$ cat src/rtl/pong_pkg.sv
// Shared Pong definitions: default button count, button channel indices
// and the default game-tick period.
package pong_pkg;

    localparam int unsigned N_BTN_DEFAULT    = 4;
    localparam int unsigned TICK_DIV_DEFAULT = 100011;

    // Button channel indices into btn_n / btn_level / btn_press / ...
    typedef enum int unsigned {
        BTN_P1_UP = 0,
        BTN_P1_DN = 1,
        BTN_P2_UP = 2,
        BTN_P2_DN = 3
    } btn_idx_e;

    function automatic int unsigned max_u(input int unsigned a, input int unsigned b);
        return (a > b) ? a : b;
    endfunction

endpackage

$ cat src/rtl/btn_debounce_ch.sv
// One button channel: synchroniser, debounce counter, debounced level,
// press/release pulses, hold-on-tick flag and optional auto-repeat.
//
// Configuration macro: BTN_AUTOREPEAT_EN (adds tick-based auto-repeat).
//
// Ports:
//   clk, rst      clock, asynchronous active-high reset
//   btn_n         raw active-low button pin (asynchronous to clk)
//   tick_pre      high in the cycle before the registered game tick
//   level         debounced pressed state (active-high)
//   press         one-cycle pulse on accepted press (and repeats)
//   release_pulse one-cycle pulse on accepted release
//   hold_tick     level & tick, aligned with the registered tick
module btn_debounce_ch
    import pong_pkg::*;
#(
    parameter int unsigned SYNC_STAGES     = 2,
    parameter int unsigned DEBOUNCE_CYCLES = 500000,
    parameter int unsigned REPEAT_DELAY    = 30,
    parameter int unsigned REPEAT_RATE     = 8
) (
    input  logic clk,
    input  logic rst,
    input  logic btn_n,
    input  logic tick_pre,
    output logic level,
    output logic press,
    output logic release_pulse,
    output logic hold_tick
);

    localparam int unsigned CNT_W = $clog2(DEBOUNCE_CYCLES);

    if (SYNC_STAGES < 2) begin : g_chk_sync
        $error("btn_debounce_ch: SYNC_STAGES must be at least 2");
    end
    if (DEBOUNCE_CYCLES < 2) begin : g_chk_deb
        $error("btn_debounce_ch: DEBOUNCE_CYCLES must be at least 2");
    end
    if (REPEAT_DELAY < 1 || REPEAT_RATE < 1) begin : g_chk_rpt
        $error("btn_debounce_ch: REPEAT_DELAY and REPEAT_RATE must be at least 1");
    end

    logic [SYNC_STAGES-1:0] sync_q;
    logic                   synced;
    logic [CNT_W-1:0]       cnt_q, cnt_d;
    logic                   stable_q, stable_d;
    logic                   accept;
    logic                   rise, fall;
    logic                   rpt_fire;
    logic                   press_q, release_q, hold_q;

    // Synchroniser resets to the released (pin high) state.
    always_ff @(posedge clk or posedge rst) begin
        if (rst) begin
            sync_q <= '1;
        end else begin
            sync_q <= {sync_q[SYNC_STAGES-2:0], btn_n};
        end
    end

    assign synced = ~sync_q[SYNC_STAGES-1];

    // Counter only runs while the synced input disagrees with the accepted
    // state; any agreement (a bounce) drops it straight back to zero.
    always_comb begin
        cnt_d    = '0;
        stable_d = stable_q;
        accept   = 1'b0;
        if (synced != stable_q) begin
            if (cnt_q == CNT_W'(DEBOUNCE_CYCLES - 1)) begin
                accept   = 1'b1;
                stable_d = synced;
            end else begin
                cnt_d = cnt_q + 1'b1;
            end
        end
    end

    assign rise = accept & synced;
    assign fall = accept & ~synced;

`ifdef BTN_AUTOREPEAT_EN
    localparam int unsigned RPT_W = $clog2(max_u(REPEAT_DELAY, REPEAT_RATE) + 1);

    logic [RPT_W-1:0] rpt_cnt_q, rpt_cnt_d;
    logic             rpt_first_q, rpt_first_d;

    // Counts ticks strictly after the accepted press; the first interval is
    // REPEAT_DELAY ticks, later ones REPEAT_RATE. A tick landing on the
    // acceptance cycle itself is not counted.
    always_comb begin
        rpt_cnt_d   = rpt_cnt_q;
        rpt_first_d = rpt_first_q;
        rpt_fire    = 1'b0;
        if (rise || !stable_d) begin
            rpt_cnt_d   = '0;
            rpt_first_d = 1'b1;
        end else if (stable_q && tick_pre) begin
            if (rpt_cnt_q == (rpt_first_q ? RPT_W'(REPEAT_DELAY - 1)
                                          : RPT_W'(REPEAT_RATE - 1))) begin
                rpt_fire    = 1'b1;
                rpt_cnt_d   = '0;
                rpt_first_d = 1'b0;
            end else begin
                rpt_cnt_d = rpt_cnt_q + 1'b1;
            end
        end
    end

    always_ff @(posedge clk or posedge rst) begin
        if (rst) begin
            rpt_cnt_q   <= '0;
            rpt_first_q <= 1'b1;
        end else begin
            rpt_cnt_q   <= rpt_cnt_d;
            rpt_first_q <= rpt_first_d;
        end
    end
`else
    assign rpt_fire = 1'b0;
`endif

    always_ff @(posedge clk or posedge rst) begin
        if (rst) begin
            cnt_q     <= '0;
            stable_q  <= 1'b0;
            press_q   <= 1'b0;
            release_q <= 1'b0;
            hold_q    <= 1'b0;
        end else begin
            cnt_q     <= cnt_d;
            stable_q  <= stable_d;
            press_q   <= rise | rpt_fire;
            release_q <= fall;
            hold_q    <= tick_pre & stable_d;
        end
    end

    assign level         = stable_q;
    assign press         = press_q;
    assign release_pulse = release_q;
    assign hold_tick     = hold_q;

endmodule

$ cat src/rtl/pong_input_conditioner.sv
// Pong input conditioner: debounces the active-low push buttons, produces
// clean levels and press/release pulses, and generates the game tick.
//
// Configuration macro: BTN_AUTOREPEAT_EN (auto-repeat btn_press pulses on
// held buttons, paced by the game tick).
//
// Ports:
//   clk           system clock
//   rst           asynchronous active-high reset
//   btn_n         raw active-low buttons
//   btn_level     debounced pressed state
//   btn_press     one-cycle pulse per accepted press (plus repeats)
//   btn_release   one-cycle pulse per accepted release
//   all_released  registered AND of ~btn_level
//   tick          one-cycle game-tick strobe every TICK_DIV cycles
//   btn_hold_tick btn_level & tick, aligned with tick
module pong_input_conditioner
    import pong_pkg::*;
#(
    parameter int unsigned N_BTN           = N_BTN_DEFAULT,
    parameter int unsigned SYNC_STAGES     = 2,
    parameter int unsigned DEBOUNCE_CYCLES = 500000,
    parameter int unsigned TICK_DIV        = TICK_DIV_DEFAULT,
    parameter int unsigned REPEAT_DELAY    = 30,
    parameter int unsigned REPEAT_RATE     = 8
) (
    input  logic             clk,
    input  logic             rst,
    input  logic [N_BTN-1:0] btn_n,
    output logic [N_BTN-1:0] btn_level,
    output logic [N_BTN-1:0] btn_press,
    output logic [N_BTN-1:0] btn_release,
    output logic             all_released,
    output logic             tick,
    output logic [N_BTN-1:0] btn_hold_tick
);

    localparam int unsigned TICK_W = $clog2(TICK_DIV);

    if (TICK_DIV < 2) begin : g_chk_tick
        $error("pong_input_conditioner: TICK_DIV must be at least 2");
    end

    logic [TICK_W-1:0] tick_cnt_q;
    logic              tick_pre;
    logic              tick_q;
    logic              all_rel_q;

    assign tick_pre = (tick_cnt_q == TICK_W'(TICK_DIV - 1));

    always_ff @(posedge clk or posedge rst) begin
        if (rst) begin
            tick_cnt_q <= '0;
            tick_q     <= 1'b0;
        end else begin
            tick_cnt_q <= tick_pre ? '0 : tick_cnt_q + 1'b1;
            tick_q     <= tick_pre;
        end
    end

    for (genvar i = 0; i < N_BTN; i++) begin : g_ch
        btn_debounce_ch #(
            .SYNC_STAGES     (SYNC_STAGES),
            .DEBOUNCE_CYCLES (DEBOUNCE_CYCLES),
            .REPEAT_DELAY    (REPEAT_DELAY),
            .REPEAT_RATE     (REPEAT_RATE)
        ) u_ch (
            .clk           (clk),
            .rst           (rst),
            .btn_n         (btn_n[i]),
            .tick_pre      (tick_pre),
            .level         (btn_level[i]),
            .press         (btn_press[i]),
            .release_pulse (btn_release[i]),
            .hold_tick     (btn_hold_tick[i])
        );
    end

    always_ff @(posedge clk or posedge rst) begin
        if (rst) begin
            all_rel_q <= 1'b1;
        end else begin
            all_rel_q <= ~|btn_level;
        end
    end

    assign tick         = tick_q;
    assign all_released = all_rel_q;

endmodule

$ cat config.mk
export PLATFORM = ihp-sg13g2
export DESIGN_NAME = pong_input_conditioner
export DESIGN_NICKNAME = d
export VERILOG_FILES = /design/src/rtl/pong_pkg.sv /design/src/rtl/btn_debounce_ch.sv /design/src/rtl/pong_input_conditioner.sv
export SDC_FILE = /design/constraint.sdc
export NUM_CORES = 1
export LEC_CHECK = 0
export ABC_CLOCK_PERIOD_IN_PS = 4200
export CELL_PAD_IN_SITES_DETAIL_PLACEMENT = 1
export CELL_PAD_IN_SITES_GLOBAL_PLACEMENT = 1
export CORE_MARGIN = 17
export CORE_UTILIZATION = 51
export DETAILED_ROUTE_END_ITERATION = 16
export DONT_BUFFER_PORTS = 1
export GPL_ROUTABILITY_DRIVEN = 1
export PLACE_DENSITY = 0.85
export REMOVE_ABC_BUFFERS = 1
export SYNTH_ARGS = -nofsm -noshare
export SYNTH_HDL_FRONTEND = slang
export SYNTH_SLANG_ARGS = --single-unit
$ cat constraint.sdc
create_clock -name clk -period 4.2 [get_ports clk]
set_input_delay 0 -clock clk [delete_from_list [all_inputs] [get_ports clk]]
set_output_delay 0 -clock clk [all_outputs]
set_load 0.01 [all_outputs]
# == Yosys cells after proc, flatten, opt, wreduce, memory -nomap -nowiden ==
# Index checks and enable logic that the tools add are counted.
# W data, S select, Z words.
# op_classes
addsub,5
n_eq_ne,9
muxes,25
bitwise,16
n_reduce_logical,2
# ops
op,n
$mux W19,8
$add A19 B1 Y19 const B,4
$eq A19 B19 Y1 const B,4
$add A17 B1 Y17 const B,1
$eq A17 B17 Y1 const B,1
$mux W17,1
$mux W1,16
$and A1 B1 Y1,12
$ne A1 B1 Y1,4
$not A1 Y1,4
$reduce_or A4 Y1,1
$logic_not A1 Y1,1
# totals
ff_bits,119
in_bits,6
out_inout_bits,18
elab_cells,84

# == Logic depth before layout (Yosys ltp) ==
# Gate-level depths: netlist of the first run.
# logic_depth
ltp_word,4
ltp_mapped,8
depth_no_buf,5

# == By module ==
# Synthesis of the first run repeated with hierarchy kept, for this count alone.
# hier_totals
hier_cells,541
hier_area_um2,10285.8
# by_module_without_submodules
mod,instances,cells_per_inst,area_per_inst_um2,seq_area_each_um2
btn_debounce_ch,4,115,2177.3,1224.7
pong_input_conditioner,1,81,1576.7,930.8

# == Worst setup path after synthesis of the first run ==
# OpenSTA, ideal clock, no wires.
# synth_path
path_kind,reg2reg
startpoint,register g_ch[1].u_ch.cnt_q[1]
endpoint,register g_ch[1].u_ch.hold_q
setup_time_ns,0.118
arrival_time_ns,1.027
required_time_ns,4.082
setup_slack_ns,3.055
path_stages_with_launch,8
path_buffers,2
synth_period_minus_slack_ns,1.145
cell_sequence,dfrbpq_1 > and4_1 > buf_2 > and2_1 > buf_2 > nand4_1 > mux2_1 > and2_1
# synth_via
elab_chain_cells,4
# synth_lines
element,line,text
start: declaration,btn_debounce_ch.sv:46,"logic [CNT_W-1:0] cnt_q, cnt_d;"
start signal: assignment,btn_debounce_ch.sv:132,cnt_q <= cnt_d;
$eq A19 B19 Y1,btn_debounce_ch.sv:71,if (cnt_q == CNT_W'(DEBOUNCE_CYCLES - 1)) begin
$mux W1,btn_debounce_ch.sv:71,
$mux W1,btn_debounce_ch.sv:70,if (synced != stable_q) begin
named net g_ch[1].u_ch.stable_d,btn_debounce_ch.sv:47,"logic stable_q, stable_d;"
$and A1 B1 Y1,btn_debounce_ch.sv:136,hold_q <= tick_pre & stable_d;
end signal: assignment,btn_debounce_ch.sv:136,
end: declaration,btn_debounce_ch.sv:51,"logic press_q, release_q, hold_q;"
# The timed path passes the listed nets, and every way through them passes these cells.

# == Final worst setup path of the first run ==
# layout_path
startpoint,register tick_cnt_q[11]
endpoint,register g_ch[2].u_ch.hold_q
# layout_via
elab_chain_cells,2
# layout_lines
element,line,text
start: declaration,pong_input_conditioner.sv:44,logic [TICK_W-1:0] tick_cnt_q;
start signal: assignment,pong_input_conditioner.sv:56,tick_cnt_q <= tick_pre ? '0 : tick_cnt_q + 1'b1;
$eq A17 B17 Y1,pong_input_conditioner.sv:49,assign tick_pre = (tick_cnt_q == TICK_W'(TICK_DIV - 1));
$and A1 B1 Y1,btn_debounce_ch.sv:136,
end signal: assignment,btn_debounce_ch.sv:136,
end: declaration,btn_debounce_ch.sv:51,
# Every way passes these cells.

==> out/qor.yml, run 1 <==
clocking:
  max-clock-path-buffers: 3
  clkSinkCount: 119
  cts_tree: "built"
  cts_setup_buffers: 0
  clk_pin_slew_ps: 20
  ctsHoldBuffers: 5
  cts_buffers: 49
  cts_resized: 0
  clk_latency_ps: 370
  htree_levels: 5
  clockRootBuffer: "buf_8"
placed_design:
  place_ws_ps: 2740
  portBuffers: 0
  post-dp-hpwl_um: 10500
  gp_congestion: 0.474
  dp_cells: 516
finish:
  finalNonFillerCells: 579
  layout_common_cells: "119 x dfrbpq_1, 96 x nor2_1, 53 x xnor2_1, 41 x inv_1, 37 x xor2_1"
  syn2layout_area_growth_pct: 14.7
  layout_commonest_cell: "dfrbpq_1"
  final_layout_size_suffix_gt1_share_pct: 9.67
  antenna_cells: 0
  nets: 578
  fin_util_pct: 60.2
drt:
  vias_per_cell: 6.40
  vias: 3704
  drc: 0
  dr.pass1.iters: 4
  drt_wl_total_um: 16400
  avgRoutedWirePerCell_um: 28.4
  drt_iter0_markers: 202
  ant_nets: 0
power_and_ir_drop:
  clkPwrFrac_pct: 49.7
  peakVddDrop_mv: 4.46
  combPwrFrac_pct: 1.2
  seqPwrFrac_pct: 49.1
  p_int_w: 0.00269
  power.switching_w: 0.000476
  p_leak_nw: 488
  powerDensity_nw_per_um2: 277
  p_sw_share_pct: 15.1
floorplanning:
  die-area_um2: 30200
  initial_core_util_pct: 52.5
  row_count: 36
  num_tap_cells: 0
  io_pins: 24
  die_height_um: 174
  die_w_um: 174
  core_area_um2: 18900
job:
  cap_violations: 0
synth:
  syn-instance-count: 533
  yosysWarnings: 1
  syn_area_um2: 9950
  yosys_register_bits: 119
  ys_types: 27
  syn-mean-instance-area_um2: 18.7
  yosysSeqAreaShare_pct: 58.6
critical_path:
  critPathCaptureType: "flip-flop"
  startpoint: "tick_cnt_q[11]"
  cp.required_ps: 4440
  worstPathArrival_ps: 1760
  crit_fanout: 8
  regToRegSetupSlack_ps: 2680
  r2r_start: "tick_cnt_q[11]"
  criticalPathCategory: "reg2reg"
  startpoint_type: "flip-flop"
global_routing:
  grt.busiest_layer: "Metal2"
  grt_start_max_net_pins: 17
  antenna_found_initial: 0
  grt_pass1_wl_um: 26800
  track_usage_pct: 7.68
  first_global_vias: 3945
  grt_overflow: 0
  use_metal3_pct: 10.1
  grt_util_metal4_pct: 0.135
  metal2_usage_pct: 22.0
sta:
  worstMarginPinSlew_ps: 361
  setup_violations: 0
  fin_ws_ps: 2680
  hold_viol: 0
  finalCritPeriodShare_pct: 36.1
  rsz0062_at_grt: "false"
  fanout_violations: 1
  clock.fmax_mhz: 659
  slew_viol_final: 0
  finalClockSkew_ps: 7.62
  fin_crit_ps: 1520
  timing.slew.headroom_pct: 85.6
  tns_ps: 0
run_status:
  status: "complete, but fails checks"
  violations: "max-fanout violations"
hold_path:
  min-delay-start: "btn_n[2]"
  min_path_type: "in2reg"
-- critical path, stage by stage (launching register included) --
cell      delay, ps
dfrbpq_1        220
nor4_1          260
nand4_1         200
nor4_2          340
buf_1           260
and2_1          120
-- stage by stage --
stage | power (W) | area, µm² | hold WS [ps]
2_1_floorplan | 0.00159 | 9610 | 50.8
3_3_place_gp | 0.00160 | 9780 | 51.9
3_5_place_dp | 0.00160 | 9780 | 53.0
4_1_cts | 0.00318 | 11400 | 28.3
5_1_grt | 0.00325 | 11400 | 30.3
6_report | 0.00317 | 11400 | 42.2
-- synth_stat cells (all sizes together) --
cell | n | area (µm²)
xnor2 | 53 | 769
and4 | 10 | 145
and3 | 3 | 38.1
nor4 | 23 | 283
or3 | 1 | 12.7
and2 | 12 | 109
xor2 | 37 | 537
dfrbpq | 119 | 5830
nand4 | 22 | 240
buf | 40 | 341
nor3 | 14 | 142
nor2b | 1 | 9.07
inv | 32 | 174
nand3 | 24 | 218
nand3b | 1 | 12.7
or2 | 3 | 27.2
a21oi | 1 | 9.07
nor2 | 96 | 697
o21ai | 2 | 18.1
nand2 | 31 | 232
mux2 | 4 | 72.6
nand2b | 4 | 36.3
-- layer usage --
metal	wire length, µm	part of all wire, %
Metal5	0	0
Metal4	383	2.3
Metal3	6270	38
Metal2	9790	60
-- state kept, by name (all words and copies together), names as in the netlist --
| signal | cells |
|---|---|
| g_ch.u_ch.release_pulse | 4 |
| tick | 1 |
| g_ch.u_ch.press | 4 |
| all_released | 1 |
| g_ch.u_ch.level | 4 |
| g_ch.u_ch.sync_q | 8 |
| g_ch.u_ch.hold_tick | 4 |
| g_ch.u_ch.cnt_q | 76 |
| tick_cnt_q | 17 |
-- cells by family (layout without fill, tap and decap cells) --
| family | after synthesis | after routing | share of synthesized area [%] |
|---|---|---|---|
| and+or+nand+nor | 245 | 245 | 22.1 |
| DFF | 119 | 119 | 58.6 |
| xor gates and xnor gates | 90 | 90 | 13.1 |
| buffers and inverters | 72 | 118 | 5.18 |
| muxes | 4 | 4 | 0.729 |
| AOI/OAI and AO/OA | 3 | 3 | 0.273 |
-- power by group through the flow --
stage / logic (W) / clock network, W / registers [W]
after floorplan: 0.0000235 / 0 / 0.00157
after global placement: 0.0000341 / 0 / 0.00156
after detailed placement: 0.0000361 / 0 / 0.00156
after CTS: 0.0000403 / 0.00159 / 0.00155
after global routing: 0.0000443 / 0.00165 / 0.00155
final: 0.0000394 / 0.00157 / 0.00155
-- path summary, 6_finish.rpt --
kind / end / cells after the start
worst max-delay path: g_ch[2].u_ch.hold_tick / 5
worst min-delay path: g_ch[2].u_ch.sync_q[0] / 2
worst max register to register: g_ch[2].u_ch.hold_tick / 5
worst min register to register: g_ch[0].u_ch.sync_q[1] / 0
max in group asynchronous: g_ch[1].u_ch.cnt_q[16] / 7
min in group asynchronous: g_ch[2].u_ch.cnt_q[1] / 2
-- layout make-up --
| cell class | count | area, µm² |
|---|---|---|
| Multi-Input combinational cell | 342 | 3610 |
| Timing Repair Buffer | 28 | 249 |
| Clock buffer | 49 | 1500 |
| Clock inverter | 9 | 49.0 |
| Fill cell | 1125 | 7530 |
| Inverter | 32 | 174 |
| Sequential cell | 119 | 5830 |
Power figures use the tool's default switching activity.
==> run 2: changes to the inputs <==
--- a/config.mk
+++ b/config.mk
@@ -5,15 +5,15 @@
 export SDC_FILE = /design/constraint.sdc
 export NUM_CORES = 1
 export LEC_CHECK = 0
-export ABC_CLOCK_PERIOD_IN_PS = 4200
+export ABC_CLOCK_PERIOD_IN_PS = 1300
 export CELL_PAD_IN_SITES_DETAIL_PLACEMENT = 1
 export CELL_PAD_IN_SITES_GLOBAL_PLACEMENT = 1
 export CORE_MARGIN = 17
-export CORE_UTILIZATION = 51
+export CORE_UTILIZATION = 46
 export DETAILED_ROUTE_END_ITERATION = 16
 export DONT_BUFFER_PORTS = 1
 export GPL_ROUTABILITY_DRIVEN = 1
-export PLACE_DENSITY = 0.85
+export PLACE_DENSITY = 0.81
 export REMOVE_ABC_BUFFERS = 1
 export SYNTH_ARGS = -nofsm -noshare
 export SYNTH_HDL_FRONTEND = slang
==> constraint.sdc (replaced) <==
create_clock -name clk -period 1.3 [get_ports clk]
set_input_delay 0 -clock clk [delete_from_list [all_inputs] [get_ports clk]]
set_output_delay 0 -clock clk [all_outputs]
set_load 0.01 [all_outputs]
==> run 2 against run 1 <==
Compared with the run above:
- the flow still finishes with violations (max-fanout violations)
- global-route usage is 0.70 points lower
- routed wire length is 1.2% higher
- final area is 2.5% higher
- clock-buffer cell count stayed put
- hold slack better by 2.4 ps
- total power grew to 3.2 times the previous value
- sequential share of layout area is 1.2 points lower
- first-iteration DRC count is 5.9% lower
- clock skew is 0.61 ps lower
- register-to-register slack worse by 2600 ps
- critical endpoint is now g_ch[0].u_ch.cnt_q[17]
==> out/qor.yml, run 2 (synthesis gave the netlist of run 1 again) <==
sta:
  hold_viol: 0
  slew_viol_final: 0
  fin_crit_ps: 1250
  clock.fmax_mhz: 803
  fanout_violations: 1
  finalClockSkew_ps: 7.01
  finalCritPeriodShare_pct: 95.8
  setup_violations: 0
  timing.slew.headroom_pct: 86.7
  worstMarginPinSlew_ps: 333
floorplanning:
  io_pins: 24
  num_tap_cells: 0
  row_count: 38
  core_area_um2: 21000
  die_w_um: 181
  initial_core_util_pct: 47.3
  die-area_um2: 32800
  die_height_um: 181
global_routing:
  antenna_found_initial: 0
  grt_start_max_net_pins: 17
  metal2_usage_pct: 19.7
  grt_util_metal4_pct: 0.0957
  grt.busiest_layer: "Metal2"
  grt_overflow: 0
  grt_pass1_wl_um: 26800
  first_global_vias: 4113
  track_usage_pct: 6.98
  use_metal3_pct: 9.37
critical_path:
  critical-path-slowest-cell: "dfrbpq_1"
  cpPeakStageDelay_ps: 220
  crit_fanout: 5
  path_cells: "nand4_1 > buf_2 > nor4_2 > nand3_1 > xor2_1 > nor2_1"
  criticalPathCategory: "reg2reg"
  critPathCaptureType: "flip-flop"
  cp.required_ps: 1540
  startpoint_type: "flip-flop"
  worstPathArrival_ps: 1480
placed_design:
  dp_cells: 533
  portBuffers: 0
  placed_cell_area_um2: 9900
  post-dp-hpwl_um: 10800
  gp_congestion: 0.475
finish:
  syn2layout_area_growth_pct: 17.5
  layout_commonest_cell: "dfrbpq_1"
  n_fill_cell: 1289
  layout_common_cells: "117 x dfrbpq_1, 94 x nor2_1, 53 x xnor2_1, 43 x buf_1, 41 x inv_1"
  finalNonFillerCells: 607
  largest_reg_flops: 76
  fin_area_um2: 11700
  final_layout_size_suffix_gt1_share_pct: 12.4
  reg.largest.list: "g_ch.u_ch.cnt_q: 76 flops, tick_cnt_q: 17 flops, g_ch.u_ch.sync_q: 8 flops"
  largest_register: "g_ch.u_ch.cnt_q"
  nets: 606
  antenna_cells: 0
drt:
  ant_nets: 0
  avgRoutedWirePerCell_um: 27.4
  drt_wl_total_um: 16600
  vias_per_cell: 6.31
  dr.pass1.iters: 4
  vias: 3832
  drt_iter0_markers: 190
  drc: 0
power_and_ir_drop:
  peakVddDrop_mv: 6.76
  p_leak_nw: 597
  powerDensity_nw_per_um2: 875
  fin_total_pwr_w: 0.0102
clocking:
  cts_tree: "built"
  htree_levels: 5
  clk_latency_ps: 370
  max-clock-path-buffers: 3
  clockRootBuffer: "buf_8"
  clk_pin_slew_ps: 30
  cts_buffers: 49
  clkSinkCount: 119
run_status:
  status: "complete, but fails checks"
  violations: "max-fanout violations"
job:
  cap_violations: 0
hold_path:
  min_path_type: "in2reg"
run 2: cell types whose count changed in the layout (fill, tap and decap cells not counted), sizes merged:
cell	before	now
buf	72	101
dlygate4sd3	5	4
run 2: routing by layer:
layer   wire, µm  vias up
Metal1         -     1977
Metal2     10100     1818
Metal3      6190       37
Metal4       308        0
Metal5         0        -
run 2: worst max-delay path: cells and delay by family, from the launching register on:
kind | cells | cell delay [ps]
buf+inv | 1 | 150
simple gates | 4 | 620
flops | 1 | 220
xor+xnor | 1 | 130
run 2: final timing paths:
check                                       start                      to  slack, ps  depth (start not counted)
setup / recovery            g_ch[0].u_ch.cnt_q[0]  g_ch[0].u_ch.cnt_q[17]         50                          6
hold / removal                           btn_n[2]  g_ch[2].u_ch.sync_q[0]         40                          2
setup reg to reg            g_ch[0].u_ch.cnt_q[0]  g_ch[0].u_ch.cnt_q[17]         50                          6
hold reg to reg            g_ch[0].u_ch.sync_q[0]  g_ch[0].u_ch.sync_q[1]        190                          0
max in group asynchronous                     rst          tick_cnt_q[11]        890                          4
min in group asynchronous                     rst  g_ch[3].u_ch.hold_tick         60                          2
run 2: timing repair:
action	in CTS	in global routing
resized for setup	0	13
hold buffers	4	0
endpoints found under the hold margin	4	0
setup buffers	0	12
setup endpoints to repair	0	35
run 2: area by class of cell:
| cell class | instances | area [µm²] | share of cell area, % |
|---|---|---|---|
| clock buffers | 49 | 1500 | 12.9 |
| clock inverters | 9 | 49.0 | 0.419 |
| inverters | 32 | 174 | 1.49 |
| multi-input cells | 342 | 3650 | 31.2 |
| flip-flops and latches | 119 | 5830 | 49.9 |
| repair buffers | 56 | 484 | 4.14 |
run 2: where the power goes:
| part | total (W) | switching, W | internal (W) |
|---|---|---|---|
| Clock | 0.00508 | 0.00143 | 0.00366 |
| Combinational | 0.000130 | 0.0000887 | 0.0000409 |
| Sequential | 0.00502 | 0.0000292 | 0.00499 |
| Total | 0.0102 | 0.00154 | 0.00869 |
run 2: stage by stage:
| step | TNS (ps) | util [%] | setup slack [ps] | hold slack (ps) |
|---|---|---|---|---|
| 2_1_floorplan | -112650 | - | -947 | 50.8 |
| 3_3_place_gp | 0 | 47.1 | 96.7 | 52.3 |
| 3_5_place_dp | 0 | 47.1 | 41.8 | 52.2 |
| 4_1_cts | 0 | 54.8 | 12.7 | 23.7 |
| 5_1_grt | -154 | 55.6 | -57.0 | 23.9 |
| 6_report | 0 | 55.6 | 54.2 | 44.6 |
==> run 3: changes to the inputs <==
--- a/config.mk
+++ b/config.mk
@@ -9,11 +9,11 @@
 export CELL_PAD_IN_SITES_DETAIL_PLACEMENT = 1
 export CELL_PAD_IN_SITES_GLOBAL_PLACEMENT = 1
 export CORE_MARGIN = 17
-export CORE_UTILIZATION = 46
+export CORE_UTILIZATION = 35
 export DETAILED_ROUTE_END_ITERATION = 16
 export DONT_BUFFER_PORTS = 1
 export GPL_ROUTABILITY_DRIVEN = 1
-export PLACE_DENSITY = 0.81
+export PLACE_DENSITY = 0.65
 export REMOVE_ABC_BUFFERS = 1
 export SYNTH_ARGS = -nofsm -noshare
 export SYNTH_HDL_FRONTEND = slang
==> run 3 against run 2 <==
Compared with the run above:
- the run still ends with max-fanout violations unresolved
- clock power hardly changed
- cell count rose by 1.2%
- final area increased by 0.12%
- setup slack gained 52 ps
- clock skew grew 5.2 ps
- critical path type unchanged
==> out/qor.yml, run 3 (synthesis gave the netlist of run 1 again) <==
drt:
  drt_wl_total_um: 15700
  ant_nets: 0
  vias_per_cell: 5.99
  vias: 3679
  drc: 0
  avgRoutedWirePerCell_um: 25.5
  drt_iter0_markers: 129
  dr.pass1.iters: 4
sta:
  rsz0062_at_grt: "false"
  clock.fmax_mhz: 838
  fanout_violations: 1
  timing.slew.headroom_pct: 87.0
  setup_violations: 0
  finalCritPeriodShare_pct: 91.8
  finalHoldWorstSlack_ps: 41.8
  worstMarginPinSlew_ps: 326
  finalClockSkew_ps: 12.2
  fin_crit_ps: 1190
  slew_viol_final: 0
  hold_viol: 0
global_routing:
  first_global_vias: 4070
  track_usage_pct: 5.42
  grt_overflow: 0
  antenna_found_initial: 0
  grt_pass1_wl_um: 26000
  grt_start_max_net_pins: 17
floorplanning:
  die_height_um: 203
  io_pins: 24
  core_area_um2: 27900
  row_count: 44
  num_tap_cells: 0
  die_w_um: 203
  die-area_um2: 41100
  initial_core_util_pct: 35.6
clocking:
  cts_tree: "built"
  htree_levels: 5
  clkSinkCount: 119
  max-clock-path-buffers: 3
  clk_pin_slew_ps: 20
  cts_buffers: 49
  clk_latency_ps: 370
  clockRootBuffer: "buf_8"
critical_path:
  reg2reg_to: "g_ch[1].u_ch.hold_tick"
  worstPathArrival_ps: 1440
  critical-path-slowest-cell: "dfrbpq_1"
  criticalPathCategory: "reg2reg"
  crit_fanout: 5
  regToRegSetupSlack_ps: 110
  cpMostUsedCell: "and2_1"
  path_cells: "and4_1 > and2_1 > nand4_1 > buf_4 > mux2_1 > and2_1"
  cp.required_ps: 1550
  startpoint_type: "flip-flop"
  r2r_start: "g_ch[1].u_ch.cnt_q[0]"
  ff2ff_path_depth: 6
  critPathCaptureType: "flip-flop"
  cpPeakStageDelay_ps: 220
placed_design:
  post-dp-hpwl_um: 11100
  portBuffers: 0
  gp_congestion: 0.467
  dp_cells: 538
  placed_cell_area_um2: 9940
hold_path:
  min_path_type: "in2reg"
  hold_end: "g_ch[0].u_ch.sync_q[0]"
  min-delay-start: "btn_n[0]"
  holdPathStages: 2
power_and_ir_drop:
  p_leak_nw: 1030
  peakVddDrop_mv: 14.9
  powerDensity_nw_per_um2: 872
finish:
  finalNonFillerCells: 614
  final_layout_size_suffix_gt1_share_pct: 10.9
  layout_commonest_cell: "dfrbpq_1"
  nets: 613
  reg.largest.list: "g_ch.u_ch.cnt_q: 76 flops, tick_cnt_q: 17 flops, g_ch.u_ch.sync_q: 8 flops"
  syn2layout_area_growth_pct: 17.7
  largest_register: "g_ch.u_ch.cnt_q"
  antenna_cells: 0
  largest_reg_flops: 76
  layout_common_cells: "119 x dfrbpq_1, 96 x nor2_1, 53 x xnor2_1, 49 x buf_1, 41 x inv_1"
  fin_area_um2: 11700
run_status:
  violations: "max-fanout violations"
  status: "complete, but fails checks"
job:
  cap_violations: 0
-- run 3: critical path, delay by kind of cell, from the launching register on --
| kind | cells | cell delay, ps |
|---|---|---|
| flops | 1 | 220 |
| simple gates | 4 | 600 |
| mux | 1 | 140 |
| buf+inv | 1 | 120 |
-- run 3: worst max path at each step --
stage | depth (start not counted) | start | endpoint
after global routing | 6 | tick_cnt_q[12] | tick_cnt_q[0]
final | 6 | g_ch[1].u_ch.cnt_q[0] | g_ch[1].u_ch.hold_tick
after global placement | 5 | g_ch[1].u_ch.cnt_q[0] | g_ch[1].u_ch.cnt_q[17]
after CTS | 6 | g_ch[0].u_ch.cnt_q[0] | g_ch[0].u_ch.cnt_q[17]
after detailed placement | 5 | g_ch[1].u_ch.cnt_q[1] | g_ch[1].u_ch.cnt_q[8]
after floorplan | 1 | rst | all_released
-- run 3: report_power, final --
group          switching [W]  internal, W
logic              0.0000861    0.0000427
clock network        0.00141      0.00366
registers          0.0000282      0.00499
-- run 3: cell type report --
class	count	area, µm²
inverter	32	174
timing repair buffer	63	530
fill	1838	16200
clock buffer	49	1500
multi-input combinational	342	3620
clock inverter	9	49.0
sequential	119	5830
-- run 3: repair_timing --
item,CTS,global route
gates resized for setup,0,5
hold buffers,5,0
setup endpoints to repair,2,31
hold endpoints to repair,6,0
pin swaps,0,4
setup buffers,2,11
-- run 3: stage by stage --
stage | setup WS (ps) | total power, W | setup TNS, ps | utilization [%]
2_1_floorplan | -947 | 0.00514 | -112650 | -
3_3_place_gp | 32.4 | 0.00517 | 0 | 35.6
3_5_place_dp | 7.29 | 0.00517 | 0 | 35.6
4_1_cts | 7.52 | 0.0103 | 0 | 41.5
5_1_grt | 8.69 | 0.0105 | 0 | 41.9
6_report | 106 | 0.0102 | 0 | 41.9
-- run 3: metal layers --
metal / track usage, % / wire [µm]
Metal2: 14.4 / 9220
Metal3: 8.03 / 6340
Metal4: 0.0651 / 106
Metal5: 0 / 1
